===== src/rtl/wb_bus_arbiter.sv =====
// wb_bus_arbiter: two-master (instruction bus, data bus), one-slave Wishbone
// arbiter. Round-robin on ties, registered grant, grant held for the whole
// cyc of the owning master, zero-latency request and ack paths once granted.
// Optional stall watchdog is compiled in when WB_ARB_TIMEOUT_EN is defined.
module wb_bus_arbiter #(
    parameter int ADDR_WIDTH     = 32,
    parameter int DATA_WIDTH     = 32,
    parameter int TIMEOUT_CYCLES = 255
) (
    input  logic                    clk_core,
    input  logic                    rst_core,
    // instruction master
    input  logic                    ibus_cyc,
    input  logic                    ibus_stb,
    input  logic                    ibus_we,
    input  logic [DATA_WIDTH/8-1:0] ibus_wstrb,
    input  logic [ADDR_WIDTH-1:0]   ibus_addr,
    input  logic [DATA_WIDTH-1:0]   ibus_data_out,
    output logic [DATA_WIDTH-1:0]   ibus_data_in,
    output logic                    ibus_ack,
    // data master
    input  logic                    dbus_cyc,
    input  logic                    dbus_stb,
    input  logic                    dbus_we,
    input  logic [DATA_WIDTH/8-1:0] dbus_wstrb,
    input  logic [ADDR_WIDTH-1:0]   dbus_addr,
    input  logic [DATA_WIDTH-1:0]   dbus_data_out,
    output logic [DATA_WIDTH-1:0]   dbus_data_in,
    output logic                    dbus_ack,
    // shared slave
    output logic                    mem_cyc,
    output logic                    mem_stb,
    output logic                    mem_we,
    output logic [DATA_WIDTH/8-1:0] mem_wstrb,
    output logic [ADDR_WIDTH-1:0]   mem_addr,
    output logic [DATA_WIDTH-1:0]   mem_data_out,
    input  logic [DATA_WIDTH-1:0]   mem_data_in,
    input  logic                    mem_ack,
    // status
    output logic [1:0]              grant,
    output logic                    timeout
);

    typedef enum logic [1:0] {
        ST_IDLE    = 2'd0,
        ST_GRANT_I = 2'd1,
        ST_GRANT_D = 2'd2
    } state_t;

    state_t                  r_state;
    state_t                  w_state_next;
    logic                    r_last_grant;   // 0 = ibus served last, 1 = dbus
    logic                    w_i_req;
    logic                    w_d_req;
    logic                    w_fire;         // watchdog terminates the transfer this cycle
    logic [DATA_WIDTH-1:0]   w_dead;         // error read data returned on a watchdog hit

    assign w_i_req = ibus_cyc & ibus_stb;
    assign w_d_req = dbus_cyc & dbus_stb;

    // A zero or negative watchdog limit would never be reachable; reject it at elaboration.
    if (TIMEOUT_CYCLES < 1) begin : g_bad_timeout
        $error("wb_bus_arbiter: TIMEOUT_CYCLES must be at least 1");
    end

`ifdef WB_ARB_TIMEOUT_EN
    localparam int          CNT_RAW   = $clog2(TIMEOUT_CYCLES + 1);
    localparam int          CNT_W     = (CNT_RAW < 8) ? 8 : ((CNT_RAW > 32) ? 32 : CNT_RAW);
    localparam logic [31:0] DEAD_WORD = 32'hDEAD_BEEF;

    logic [CNT_W-1:0] r_cnt;
    logic             w_cur_cyc;
    logic             w_cur_stb;
    logic             w_stall;
    logic             w_enter;

    // Zero-extend or truncate the 32-bit error word to the bus width.
    for (genvar gi = 0; gi < DATA_WIDTH; gi++) begin : g_dead
        if (gi < 32) begin : g_word_bit
            assign w_dead[gi] = DEAD_WORD[gi];
        end else begin : g_zero_bit
            assign w_dead[gi] = 1'b0;
        end
    end

    // Select the owning master's cyc/stb before the watchdog force is applied.
    always_comb begin
        w_cur_cyc = 1'b0;
        w_cur_stb = 1'b0;
        case (r_state)
            ST_GRANT_I: begin w_cur_cyc = ibus_cyc; w_cur_stb = ibus_stb; end
            ST_GRANT_D: begin w_cur_cyc = dbus_cyc; w_cur_stb = dbus_stb; end
            default:    begin w_cur_cyc = 1'b0;     w_cur_stb = 1'b0;     end
        endcase
    end

    // The count holds completed stalled cycles, so the hit lands on stalled cycle TIMEOUT_CYCLES.
    assign w_stall = w_cur_cyc & w_cur_stb & ~mem_ack;
    assign w_fire  = w_stall & (r_cnt == CNT_W'(TIMEOUT_CYCLES - 1)) & ~rst_core;
    assign w_enter = (w_state_next != ST_IDLE) && (w_state_next != r_state);

    // Stall counter: restarts on each new grant and on every forwarded ack.
    always_ff @(posedge clk_core) begin
        if (rst_core) begin
            r_cnt <= '0;
        end else if (w_enter || (mem_ack && w_cur_cyc) || w_fire) begin
            r_cnt <= '0;
        end else if (w_stall) begin
            r_cnt <= r_cnt + 1'b1;
        end
    end
`else
    assign w_fire = 1'b0;
    assign w_dead = '0;
`endif

    // State register and round-robin memory; last_grant moves only when a grant is entered.
    always_ff @(posedge clk_core) begin
        if (rst_core) begin
            r_state      <= ST_IDLE;
            r_last_grant <= 1'b1;
        end else begin
            r_state <= w_state_next;
            if ((w_state_next != ST_IDLE) && (w_state_next != r_state)) begin
                r_last_grant <= (w_state_next == ST_GRANT_D);
            end
        end
    end

    // Next-state: arbitrate from IDLE, hold while the owner keeps cyc, hand off directly.
    always_comb begin
        w_state_next = r_state;
        case (r_state)
            ST_IDLE: begin
                if (w_i_req && w_d_req) begin
                    w_state_next = r_last_grant ? ST_GRANT_I : ST_GRANT_D;
                end else if (w_i_req) begin
                    w_state_next = ST_GRANT_I;
                end else if (w_d_req) begin
                    w_state_next = ST_GRANT_D;
                end
            end
            ST_GRANT_I: begin
                if (w_fire) begin
                    w_state_next = ST_IDLE;
                end else if (!ibus_cyc) begin
                    w_state_next = w_d_req ? ST_GRANT_D : ST_IDLE;
                end
            end
            ST_GRANT_D: begin
                if (w_fire) begin
                    w_state_next = ST_IDLE;
                end else if (!dbus_cyc) begin
                    w_state_next = w_i_req ? ST_GRANT_I : ST_IDLE;
                end
            end
            default: w_state_next = ST_IDLE;
        endcase
    end

    // Output routing: the owner sees the slave, everything else is held at zero.
    // Acks are qualified by the owner's cyc and suppressed while reset is asserted.
    always_comb begin
        mem_cyc      = 1'b0;
        mem_stb      = 1'b0;
        mem_we       = 1'b0;
        mem_wstrb    = '0;
        mem_addr     = '0;
        mem_data_out = '0;
        ibus_ack     = 1'b0;
        ibus_data_in = '0;
        dbus_ack     = 1'b0;
        dbus_data_in = '0;
        grant        = 2'b00;
        case (r_state)
            ST_GRANT_I: begin
                grant        = 2'b01;
                mem_cyc      = ibus_cyc & ~w_fire;
                mem_stb      = ibus_stb & ~w_fire;
                mem_we       = ibus_we;
                mem_wstrb    = ibus_wstrb;
                mem_addr     = ibus_addr;
                mem_data_out = ibus_data_out;
                ibus_ack     = (mem_ack & ibus_cyc & ~rst_core) | w_fire;
                ibus_data_in = w_fire ? w_dead : mem_data_in;
            end
            ST_GRANT_D: begin
                grant        = 2'b10;
                mem_cyc      = dbus_cyc & ~w_fire;
                mem_stb      = dbus_stb & ~w_fire;
                mem_we       = dbus_we;
                mem_wstrb    = dbus_wstrb;
                mem_addr     = dbus_addr;
                mem_data_out = dbus_data_out;
                dbus_ack     = (mem_ack & dbus_cyc & ~rst_core) | w_fire;
                dbus_data_in = w_fire ? w_dead : mem_data_in;
            end
            default: begin
                grant = 2'b00;
            end
        endcase
    end

    assign timeout = w_fire;

endmodule


===== config.mk =====
export PLATFORM = asap7
export DESIGN_NAME = wb_bus_arbiter
export DESIGN_NICKNAME = d
export VERILOG_FILES = /design/src/rtl/wb_bus_arbiter.sv
export SDC_FILE = /design/constraint.sdc
export NUM_CORES = 1
export LEC_CHECK = 0
export ABC_AREA = 1
export BUFFER_PORTS_ARGS = -buffer_cell BUFx3_ASAP7_75t_R
export CAP_MARGIN = 15
export CORE_AREA = 1 1 10 10.2
export CORNER = WC
export DETAILED_ROUTE_END_ITERATION = 6
export DIE_AREA = 0 0 11 11.2
export GPL_ROUTABILITY_DRIVEN = 0
export HOLD_SLACK_MARGIN = 6.0
export PLACE_DENSITY = 0.79
export REMOVE_ABC_BUFFERS = 1
export SYNTH_ARGS = -nofsm -noshare
export SYNTH_HDL_FRONTEND = slang
export SYNTH_SLANG_ARGS = --single-unit

===== constraint.sdc =====
# times in ps, capacitances in fF
create_clock -name clk_core -period 410 [get_ports clk_core]
set_input_delay 102.5 -clock clk_core [delete_from_list [all_inputs] [get_ports clk_core]]
set_output_delay 102.5 -clock clk_core [all_outputs]
set_load 0.5 [all_outputs]

==> flow_summary.json, run 1 <==
{
  "area_of_the_multi_input_gates_um2": 18.20,
  "io_pins": 317,
  "place_hpwl_mm": 1.271,
  "yosys.area.top_type": "AO22x2_ASAP7_75t_R",
  "final_period_minus_worst_setup_slack_ps": 453.4,
  "final_worst_path_period_share_pct": 110.6,
  "cts.htree.levels": 1,
  "maxSlewHeadroom_pct": 80.34,
  "m4RoutedLength_um": 314,
  "postSynthRegisterBits": 3,
  "routed_wire_length_per_instance_um": 2.670,
  "r2r_setup_slack_ps": 65,
  "hold_class": "primary input to register",
  "critical_path.cell_chain": "BUFx12f -> NOR2x2 -> BUFx12f -> AO22x2 -> BUFx3",
  "num_antenna_cells": 0,
  "floorplan.die.width_um": 11,
  "switchingPower_mw": 0.03829,
  "timing.critical_path.fanout_max": 32,
  "drc": 0,
  "fraction_of_the_yosys_area_taken_by_sequential_cells_pct": 4.068,
  "hold_depth": 2,
  "grt_pass1_wl_mm": 2.246,
  "timing_worst_slew_pin_value_ps": 62.91,
  "post-route-cell-area_um2": 56.45,
  "timing.final.setup_violations": 135,
  "postRouteWirelength_mm": 1.594,
  "yosys_warnings": 1,
  "final_layout_size_suffix_gt1_share_pct": 83.24,
  "tritoncts_num_sinks": 3,
  "cell_internal_pwr_mw": 0.08651,
  "wirelength_m2_um": 519,
  "fin_total_pwr_mw": 0.1260,
  "cts_made_buffers": 3,
  "post-place-cells": 564,
  "synthesis.area_um2": 21.51,
  "pwr-share-seq_pct": 6.6,
  "first_global_vias": 3862,
  "syn-instance-count": 197,
  "comb_power_share_pct": 84.6,
  "netSwitchingFraction_pct": 30.39,
  "dpl_cell_area_um2": 50.40,
  "layout-area-overhead-vs-synth_pct": 162.5,
  "std_cell_rows": 33,
  "floorplan.initialDensity_pct": 26.93,
  "vertical_extent_of_the_die_um": 11.20,
  "critical-path-max-stage-delay_ps": 111,
  "layout_setup_ws_ps": -43.45,
  "cts_root_buf": "BUFx2_ASAP7_75t_R",
  "timing.fmax_mhz": 2205,
  "clock-skew-final_ps": 2.490,
  "rr_worst_depth": 7,
  "share_clk_of_total_power_pct": 8.8,
  "avgSynthCellArea_um2": 0.1092,
  "cts_max_path_buffers": 2,
  "grt.total_usage_pct": 14.81,
  "cp-end-kind": "primary output",
  "unrepaired_setup_endpoints_after_global_routing": "true",
  "timing.max_cap.violations": 0,
  "most-common-layout-cells": "318 x BUFx3_ASAP7_75t_R, 69 x AO22x2_ASAP7_75t_R, 68 x AND3x1_ASAP7_75t_R",
  "firstDrtPassIters": 4,
  "clk-insertion-delay-late_ps": 50,
  "worst_setup_hold_path_clk_slew_ps": 14,
  "status": "finished, violations left",
  "detail_route.vias_per_cell": 6.635,
  "m3_wirelength_um": 632,
  "number_of_failing_hold_endpoints_at_the_final_stage": 0,
  "num-nets-final": 709,
  "total_leakage_power_nw": 1176,
  "worst-setup-path-type": "register to primary output",
  "synth.top_cell.area_share_pct": 46.78,
  "critical_path.slowest_cell": "DFFHQNx2_ASAP7_75t_R",
  "worst_path_most_repeated_cell": "BUFx12f_ASAP7_75t_R",
  "mostFrequentLayoutCell": "BUFx3_ASAP7_75t_R",
  "route.antenna.remaining_nets": 0,
  "nFillCells": 439,
  "worst_ep_arrival_ps": 351,
  "pwr_density_cell_nw_per_um2": 2232,
  "timing.hold.ws_ps": 66.14,
  "dieArea_um2": 123.2,
  "worst_ep_required_time_ps": 308,
  "seqCellArea_um2": 0.9040,
  "vdd_drop_max_uv": 759.8,
  "cts_tree": "done",
  "cp_startpoint_kind": "register",
  "synth.area.top_cells": "AO22x2_ASAP7_75t_R 47%, AND3x1_ASAP7_75t_R 28%, BUFx2_ASAP7_75t_R 8.8%",
  "maxSlewViolCount": 0,
  "synthDistinctLibCells": 18,
  "fin_cells": 597,
  "drt-initial-drc-count": 66,
  "core_area_um2": 79.87,
  "failed_checks": "negative setup slack",
  "grt_max_degree": 33,
  "total_number_of_vias": 3961,
  "grt_remaining_overflow": 0,
  "buffer_ports.inserted": 315
}
## through the flow
| stage | TNS (ps) | util [%] | worst slack, ps |
|---|---|---|---|
| floorplan | -29330 | - | -317.4 |
| global placement | 0 | 63.11 | 3.757 |
| detailed placement | -1.104 | 63.11 | -0.5743 |
| CTS | -3359 | 69.09 | -41.34 |
| global route | -4882 | 70.68 | -50.88 |
| finish | -3487 | 70.68 | -43.45 |
## synthesized netlist by cell type (all sizes together)
library cell,n
OA21,1
AND3,69
AO22,70
BUF,29
INV,9
AND2,2
NOR2,2
AO21,1
AOI21,4
DFFHQN,3
NAND2,4
OAI21,2
TIELO,1
## power groups by stage
stage / combinational [mW] / sequential (mW) / clock [mW]
global placement: 0.0911 / 0.00829 / 0
floorplan: 0.0275 / 0.0102 / 0
finish: 0.107 / 0.00831 / 0.0110
global route: 0.110 / 0.00834 / 0.0116
detailed placement: 0.0916 / 0.00832 / 0
CTS: 0.103 / 0.00831 / 0.0111
## worst max-delay path, delay by kind of cell, from the launching register on
family | cells | cell delay [ps]
and+or+nand+nor | 1 | 30
AOI/OAI and AO/OA | 1 | 42
DFF | 1 | 111
buffers and inverters | 3 | 107
## kinds of logic after synthesis
| kind of cell | count (synthesis) | synth area share (%) |
|---|---|---|
| flip-flops | 3 | 4.068 |
| buffers and inverters | 38 | 12.34 |
| other | 1 | 0.2034 |
| AND/OR/NAND/NOR | 77 | 31.86 |
| AO/OA/AOI/OAI | 78 | 51.53 |
## final timing paths
path	to	start
worst max register to register	r_last_grant	r_state[1]
worst max-delay path	mem_addr[20]	r_state[0]
worst min register to register	r_last_grant	r_last_grant
worst min-delay path	r_state[0]	rst_core
## area by class of cell
| class | instances | area share [%] |
|---|---|---|
| Clock buffer | 4 | 0.5165 |
| Inverter | 9 | 0.8264 |
| Multi-Input combinational cell | 156 | 32.23 |
| Sequential cell | 3 | 1.601 |
| Tap cell | 66 | 3.409 |
| Tie cell | 1 | 0.07748 |
| Timing Repair Buffer | 358 | 61.34 |
## repair_timing
item                                   in CTS  in global routing
setup buffers                              14                  3
resized for setup                          57                 17
pin swaps                                   5                  5
setup endpoints to repair                 104                137
gates cloned                               10                  3
hold buffers                                0                  0
endpoints found under the hold margin       0                  0
## sequential cells by signal (all words and copies together) (netlist names)
name,cells
r_last_grant,1
r_state,2
## routing by layer
metal / track usage (%) / up-vias / share of wire (%)
M3: 25.90 / 506 / 40
M1: - / 1436 / -
M5: 6.902 / 0 / 8.0
M2: 28.67 / 1883 / 33
M6: 0 / 0 / 0
M7: 0 / - / 0
M4: 11.88 / 136 / 20
Power figures use the tool's default switching activity.
==> inputs of run 2 (changes only) <==
- GPL_TIMING_DRIVEN: not set -> 0
- PLACE_DENSITY: 0.79 -> 0.77
==> run 2 against run 1 <==
Compared with the run above: the flow still finishes with violations (negative setup slack); flip-flop and latch count is the same; largest power group unchanged; cell count did not move; non-clock buffer count down 2; first-iteration DRC count rose by 67%; total power increased by 1.6%; critical path depth grew 2; sequential share of layout area is essentially flat; count of clock-buffer cells in the layout stayed put.
==> flow_summary.json, run 2 (synthesized netlist as in run 1, its figures left out) <==
{
  "timing.hold.ws_ps": 65.15,
  "mostFrequentLayoutCell": "BUFx3_ASAP7_75t_R",
  "most-common-layout-cells": "317 x BUFx3_ASAP7_75t_R, 70 x AO22x2_ASAP7_75t_R, 68 x AND3x1_ASAP7_75t_R",
  "cts.htree.levels": 1,
  "num_antenna_cells": 0,
  "nFillCells": 444,
  "final_layout_size_suffix_gt1_share_pct": 83.43,
  "post-place-cells": 556,
  "regMostFlops": "r_state",
  "top_regs": "r_state (2), r_last_grant (1)",
  "timing.final.setup_violations": 133,
  "grt_remaining_overflow": 0,
  "netSwitchingFraction_pct": 30.49,
  "share_clk_of_total_power_pct": 8.6,
  "seqCellArea_um2": 0.9040,
  "wirelength_m2_um": 495,
  "cts_made_buffers": 3,
  "timing.critical_path.fanout_max": 8,
  "floorplan.die.width_um": 11,
  "failed_checks": "negative setup slack",
  "routed_wire_length_per_instance_um": 2.668,
  "final_period_minus_worst_setup_slack_ps": 468.9,
  "grt_max_degree": 25,
  "io_pins": 317,
  "status": "finished, violations left",
  "final_worst_path_period_share_pct": 114.4,
  "hold_class": "primary input to register",
  "clock-skew-final_ps": 2.574,
  "grt_pass1_wl_mm": 2.267,
  "clk-insertion-delay-late_ps": 49,
  "postRouteWirelength_mm": 1.593,
  "worst-setup-path-type": "register to primary output",
  "std_cell_rows": 33,
  "m4RoutedLength_um": 332,
  "cp-end-kind": "primary output",
  "worst_ep_required_time_ps": 308,
  "grt.total_usage_pct": 14.85,
  "maxSlewHeadroom_pct": 78.41,
  "vertical_extent_of_the_die_um": 11.20,
  "cts_root_buf": "BUFx2_ASAP7_75t_R",
  "pwr_density_cell_nw_per_um2": 2241,
  "maxSlewViolCount": 0,
  "total_leakage_power_nw": 1220,
  "number_of_failing_hold_endpoints_at_the_final_stage": 0,
  "unrepaired_setup_endpoints_after_global_routing": "true",
  "cts_max_path_buffers": 2,
  "route.antenna.remaining_nets": 0,
  "drt-initial-drc-count": 110,
  "vdd_drop_max_uv": 644.6,
  "timing_worst_slew_pin_value_ps": 69.07,
  "num-nets-final": 709,
  "cell_internal_pwr_mw": 0.08776,
  "core_area_um2": 79.87,
  "fin_cells": 597,
  "first_global_vias": 3866,
  "cp_startpoint_kind": "register",
  "place_hpwl_mm": 1.244,
  "buffer_ports.inserted": 315,
  "worst_setup_hold_path_clk_slew_ps": 15,
  "worst_ep_arrival_ps": 366,
  "floorplan.initialDensity_pct": 26.93,
  "switchingPower_mw": 0.03904,
  "detail_route.vias_per_cell": 6.755,
  "tritoncts_num_sinks": 3,
  "timing.fmax_mhz": 2132,
  "post_cts_hold_buffer_count": 0,
  "cts_tree": "done",
  "pwr-share-seq_pct": 6.5,
  "timing.max_cap.violations": 0,
  "area_of_the_multi_input_gates_um2": 18.06,
  "drc": 0,
  "dieArea_um2": 123.2,
  "comb_power_share_pct": 85.0,
  "firstDrtPassIters": 4,
  "largest_register_ffs": 2,
  "m3_wirelength_um": 642,
  "layout-area-overhead-vs-synth_pct": 165.6,
  "layout_setup_ws_ps": -58.95,
  "total_number_of_vias": 4033
}
run 2: cell types whose count changed in the layout (fill, tap and decap cells not counted), moves of 2 or more:
cell | previous run | this run
BUFx6f_ASAP7_75t_R | 20 | 11
BUFx2_ASAP7_75t_R | 8 | 11
INVx6_ASAP7_75t_R | 0 | 2
BUFx12f_ASAP7_75t_R | 12 | 16
run 2: repair_timing:
action                                  4_1_cts  5_1_grt
endpoints found under the setup margin      141      132
setup buffers                                23        5
pin swaps                                    51       14
cloned                                       11        2
gates resized for setup                      61       27
run 2: per-layer routing:
metal  GRT usage [%]  vias to the layer above
M3             25.88                      511
M7                 0                        -
M1                 -                     1435
M5             6.490                        2
M6                 0                        0
M2             27.98                     1945
M4             13.34                      140
run 2: cell type report:
cell class	instances	area share [%]
Timing Repair Buffer	356	61.18
Clock buffer	4	0.5105
Inverter	9	1.123
Sequential cell	3	1.582
Tie cell	1	0.07657
Timing Repair inverter	3	0.5360
Tap cell	66	3.369
Multi-Input combinational cell	155	31.62
run 2: critical path, cell delays in order (launching register included):
cell and delay [ps]:
DFFHQNx2_ASAP7_75t_R 101, BUFx12f_ASAP7_75t_R 41, INVx13_ASAP7_75t_R 12, NOR2x2_ASAP7_75t_R 24
BUFx6f_ASAP7_75t_R 37, BUFx12f_ASAP7_75t_R 27, AO22x2_ASAP7_75t_R 42, BUFx3_ASAP7_75t_R 29
run 2: power by group through the flow:
| stage | clock network (mW) | logic, mW | registers [mW] |
|---|---|---|---|
| 3_5_place_dp | 0 | 0.0909 | 0.00944 |
| 2_1_floorplan | 0 | 0.0275 | 0.0102 |
| 4_1_cts | 0.0110 | 0.106 | 0.00828 |
| 6_report | 0.0110 | 0.109 | 0.00829 |
| 5_1_grt | 0.0116 | 0.113 | 0.00830 |
| 3_3_place_gp | 0 | 0.0874 | 0.0108 |
run 2: worst paths after layout:
check        slack (ps)            to          from  depth (start not counted)
max                 -59  mem_addr[17]    r_state[1]                          7
min                  65    r_state[0]      rst_core                          2
max reg2reg          49  r_last_grant    r_state[1]                          9
min reg2reg         118  r_last_grant  r_last_grant                          3
run 2: through the flow:
step,utilization [%],area [um^2],setup slack (ps),power [mW],TNS (ps)
2_1_floorplan,-,19.29,-317.4,0.03768,-29330
3_3_place_gp,61.06,48.77,-493.9,0.09820,-49412
3_5_place_dp,63.03,50.34,-225.4,0.1003,-17582
4_1_cts,70.14,56.02,-57.84,0.1252,-4506
5_1_grt,71.52,57.12,-67.96,0.1325,-5668
6_report,71.52,57.12,-58.95,0.1280,-4396
==> inputs of run 3 (changes only) <==
- ABC_AREA: 1 -> not set
- CORE_AREA: 1 1 10 10.2 -> not set
- CORE_MARGIN: not set -> 1
- CORE_UTILIZATION: not set -> 29
- DIE_AREA: 0 0 11 11.2 -> not set
- PLACE_DENSITY: 0.77 -> 0.81
- SKIP_LAST_GASP: not set -> 1
==> run 3 against run 2 <==
Compared with the run above: the flow still finishes with violations (negative setup slack); synthesized area up 1.4%; critical endpoint is now mem_addr[29]; die area down 7.6%; synthesized cell count down 0.51%; first-iteration DRC count down 52%; core utilization is 8.2 points higher; non-clock buffer count decreased by 8.
==> flow_summary.json, run 3 <==
{
  "cts_root_buf": "BUFx2_ASAP7_75t_R",
  "wirelength_m2_um": 478,
  "floorplan.die.width_um": 10.67,
  "drt-initial-drc-count": 53,
  "m3_wirelength_um": 769,
  "top_regs": "r_state (2), r_last_grant (1)",
  "status": "finished, violations left",
  "num-nets-final": 716,
  "cp-end-kind": "primary output",
  "rr_worst_depth": 7,
  "synth.most_common_cell": "AND3x1_ASAP7_75t_R",
  "worst_ep_required_time_ps": 308,
  "maxSlewViolCount": 0,
  "cts_made_buffers": 3,
  "vdd_drop_max_uv": 930.2,
  "post-place-cells": 546,
  "drc": 0,
  "regMostFlops": "r_state",
  "syn-instance-count": 196,
  "pwr_density_cell_nw_per_um2": 2288,
  "final_period_minus_worst_setup_slack_ps": 453.5,
  "timing.fmax_mhz": 2205,
  "worst_setup_hold_path_clk_slew_ps": 15,
  "largest_register_ffs": 2,
  "total_number_of_vias": 4217,
  "synthesis.area_um2": 21.81,
  "final_worst_path_period_share_pct": 110.6,
  "hold_class": "primary input to register",
  "grt_remaining_overflow": 0,
  "floorplan.initialDensity_pct": 30.16,
  "dieArea_um2": 113.9,
  "postSynthRegisterBits": 3,
  "clk-insertion-delay-late_ps": 50,
  "grt_max_degree": 24,
  "worst_ep_arrival_ps": 351,
  "synth.top_cell.area_share_pct": 39.44,
  "detail_route.vias_per_cell": 7.028,
  "timing.final.setup_violations": 135,
  "m4RoutedLength_um": 369,
  "timing.hold.ws_ps": 95.98,
  "cts.htree.levels": 1,
  "first_global_vias": 3832,
  "routed_wire_length_per_instance_um": 2.975,
  "cp_startpoint_kind": "register",
  "worst_hold_startpoint": "ibus_cyc",
  "hold_depth": 2,
  "cts_tree": "done",
  "failed_checks": "negative setup slack",
  "buffer_ports.inserted": 315,
  "most-common-layout-cells": "317 x BUFx3_ASAP7_75t_R, 65 x AND3x1_ASAP7_75t_R, 60 x AO22x2_ASAP7_75t_R",
  "io_pins": 317,
  "tritoncts_num_sinks": 3,
  "number_of_failing_hold_endpoints_at_the_final_stage": 0,
  "synthDistinctLibCells": 22,
  "postRouteWirelength_mm": 1.785,
  "unrepaired_setup_endpoints_after_global_routing": "true",
  "fraction_of_the_yosys_area_taken_by_sequential_cells_pct": 4.011,
  "layout-area-overhead-vs-synth_pct": 164.2,
  "nFillCells": 356,
  "timing_worst_slew_pin_value_ps": 65.29,
  "vertical_extent_of_the_die_um": 10.67,
  "total_leakage_power_nw": 1169,
  "clock-skew-final_ps": 2.415,
  "share_of_async_settable_or_async_resettable_flops_after_synthesis_pct": 0,
  "num_antenna_cells": 0,
  "grt.total_usage_pct": 16.90,
  "r2r_path_start": "r_state[1]",
  "avgSynthCellArea_um2": 0.1113,
  "final_layout_size_suffix_gt1_share_pct": 82.90,
  "worst-setup-path-type": "register to primary output",
  "timing.critical_path.fanout_max": 14,
  "synth.area.top_cells": "AO22x2_ASAP7_75t_R 39%, AND3x1_ASAP7_75t_R 26%, AO22x1_ASAP7_75t_R 7.8%",
  "ys_top_cells_by_count": "65 x AND3x1_ASAP7_75t_R, 59 x AO22x2_ASAP7_75t_R, 22 x BUFx2_ASAP7_75t_R",
  "grt_pass1_wl_mm": 2.318,
  "place_hpwl_mm": 1.275,
  "setup_tns_ps": -4461,
  "firstDrtPassIters": 4,
  "yosys_warnings": 1,
  "area_of_the_multi_input_gates_um2": 20.24,
  "cts_max_path_buffers": 2,
  "critical_path.startpoint": "r_state[0]",
  "mostFrequentLayoutCell": "BUFx3_ASAP7_75t_R",
  "synth-main-ff-cell": "DFFHQNx1_ASAP7_75t_R",
  "maxSlewHeadroom_pct": 79.60,
  "fin_total_pwr_mw": 0.1318,
  "route.antenna.remaining_nets": 0,
  "core_area_um2": 72.32,
  "seqCellArea_um2": 0.9040,
  "yosys.area.top_type": "AO22x2_ASAP7_75t_R",
  "std_cell_rows": 31,
  "fin_cells": 600,
  "layout_setup_ws_ps": -43.53,
  "timing.max_cap.violations": 0
}
run 3: cell types whose count changed after synthesis, sizes merged, moves of 2 or more:
cell | before | now
NOR2 | 2 | 0
AO22 | 70 | 72
NAND2 | 4 | 1
AND2 | 2 | 4
AND4 | 0 | 3
OA211 | 0 | 2
BUF | 29 | 32
INV | 9 | 7
AOI21 | 4 | 0
AND3 | 69 | 65
run 3: power by group:
part	leakage (nW)	switching, mW	internal [mW]	total (mW)
Sequential	9.75	0.000555	0.00758	0.00815
Clock	3.77	0.00353	0.00757	0.0111
Combinational	1160	0.0382	0.0733	0.113
run 3: cells by family after synthesis:
family / synth area share [%]
AND/OR/NAND/NOR: 30.01
buffers and inverters: 13.77
flip-flops: 4.011
other: 0.2005
AO/OA/AOI/OAI: 52.01
run 3: worst max-delay path, cell delays in order (launching register included):
cell and delay (ps):
DFFHQNx2_ASAP7_75t_R 103, BUFx12f_ASAP7_75t_R 40, INVx11_ASAP7_75t_R 10, AND2x6_ASAP7_75t_R 41, BUFx6f_ASAP7_75t_R 40, AO22x2_ASAP7_75t_R 38
BUFx3_ASAP7_75t_R 25
run 3: per-layer routing:
layer	part of all wire, %	track usage [%]	vias up
M4	21	14.93	169
M1	-	-	1475
M6	0	0	0
M5	9.4	7.689	0
M7	0	0	-
M3	43	32.66	545
M2	27	28.24	2028
run 3: area by class of cell:
type                    count  area share, %
repair buffers            348          56.73
multi-input cells         168          35.12
well taps                  62          3.138
flip-flops and latches      3          1.569
inverters                   7          1.468
repair inverters            7          1.392
clock buffers               4         0.5061
tie cells                   1        0.07591
run 3: path summary, 6_finish.rpt:
| check | end | slack, ps |
|---|---|---|
| worst max register to register | r_state[1] | 18 |
| worst min register to register | r_last_grant | 130 |
| worst max-delay path | mem_addr[29] | -44 |
| worst min-delay path | r_state[0] | 96 |
run 3: what timing repair did:
action                     4_1_cts  5_1_grt
hold buffers                     0        0
setup buffers                   15        8
pin swaps                        9        2
setup endpoints to repair      139      139
cloned                          17       11
gates resized for setup         50       18
run 3: stage by stage:
stage / util (%) / instance area, um^2 / worst slack, ps
after global routing: 79.68 / 57.62 / -50.62
after detailed placement: 68.73 / 49.70 / -188.4
after CTS: 76.05 / 55.00 / -41.98
final: 79.68 / 57.62 / -43.53
after global placement: 67.06 / 48.49 / -491.6
after floorplan: - / 19.13 / -329.1
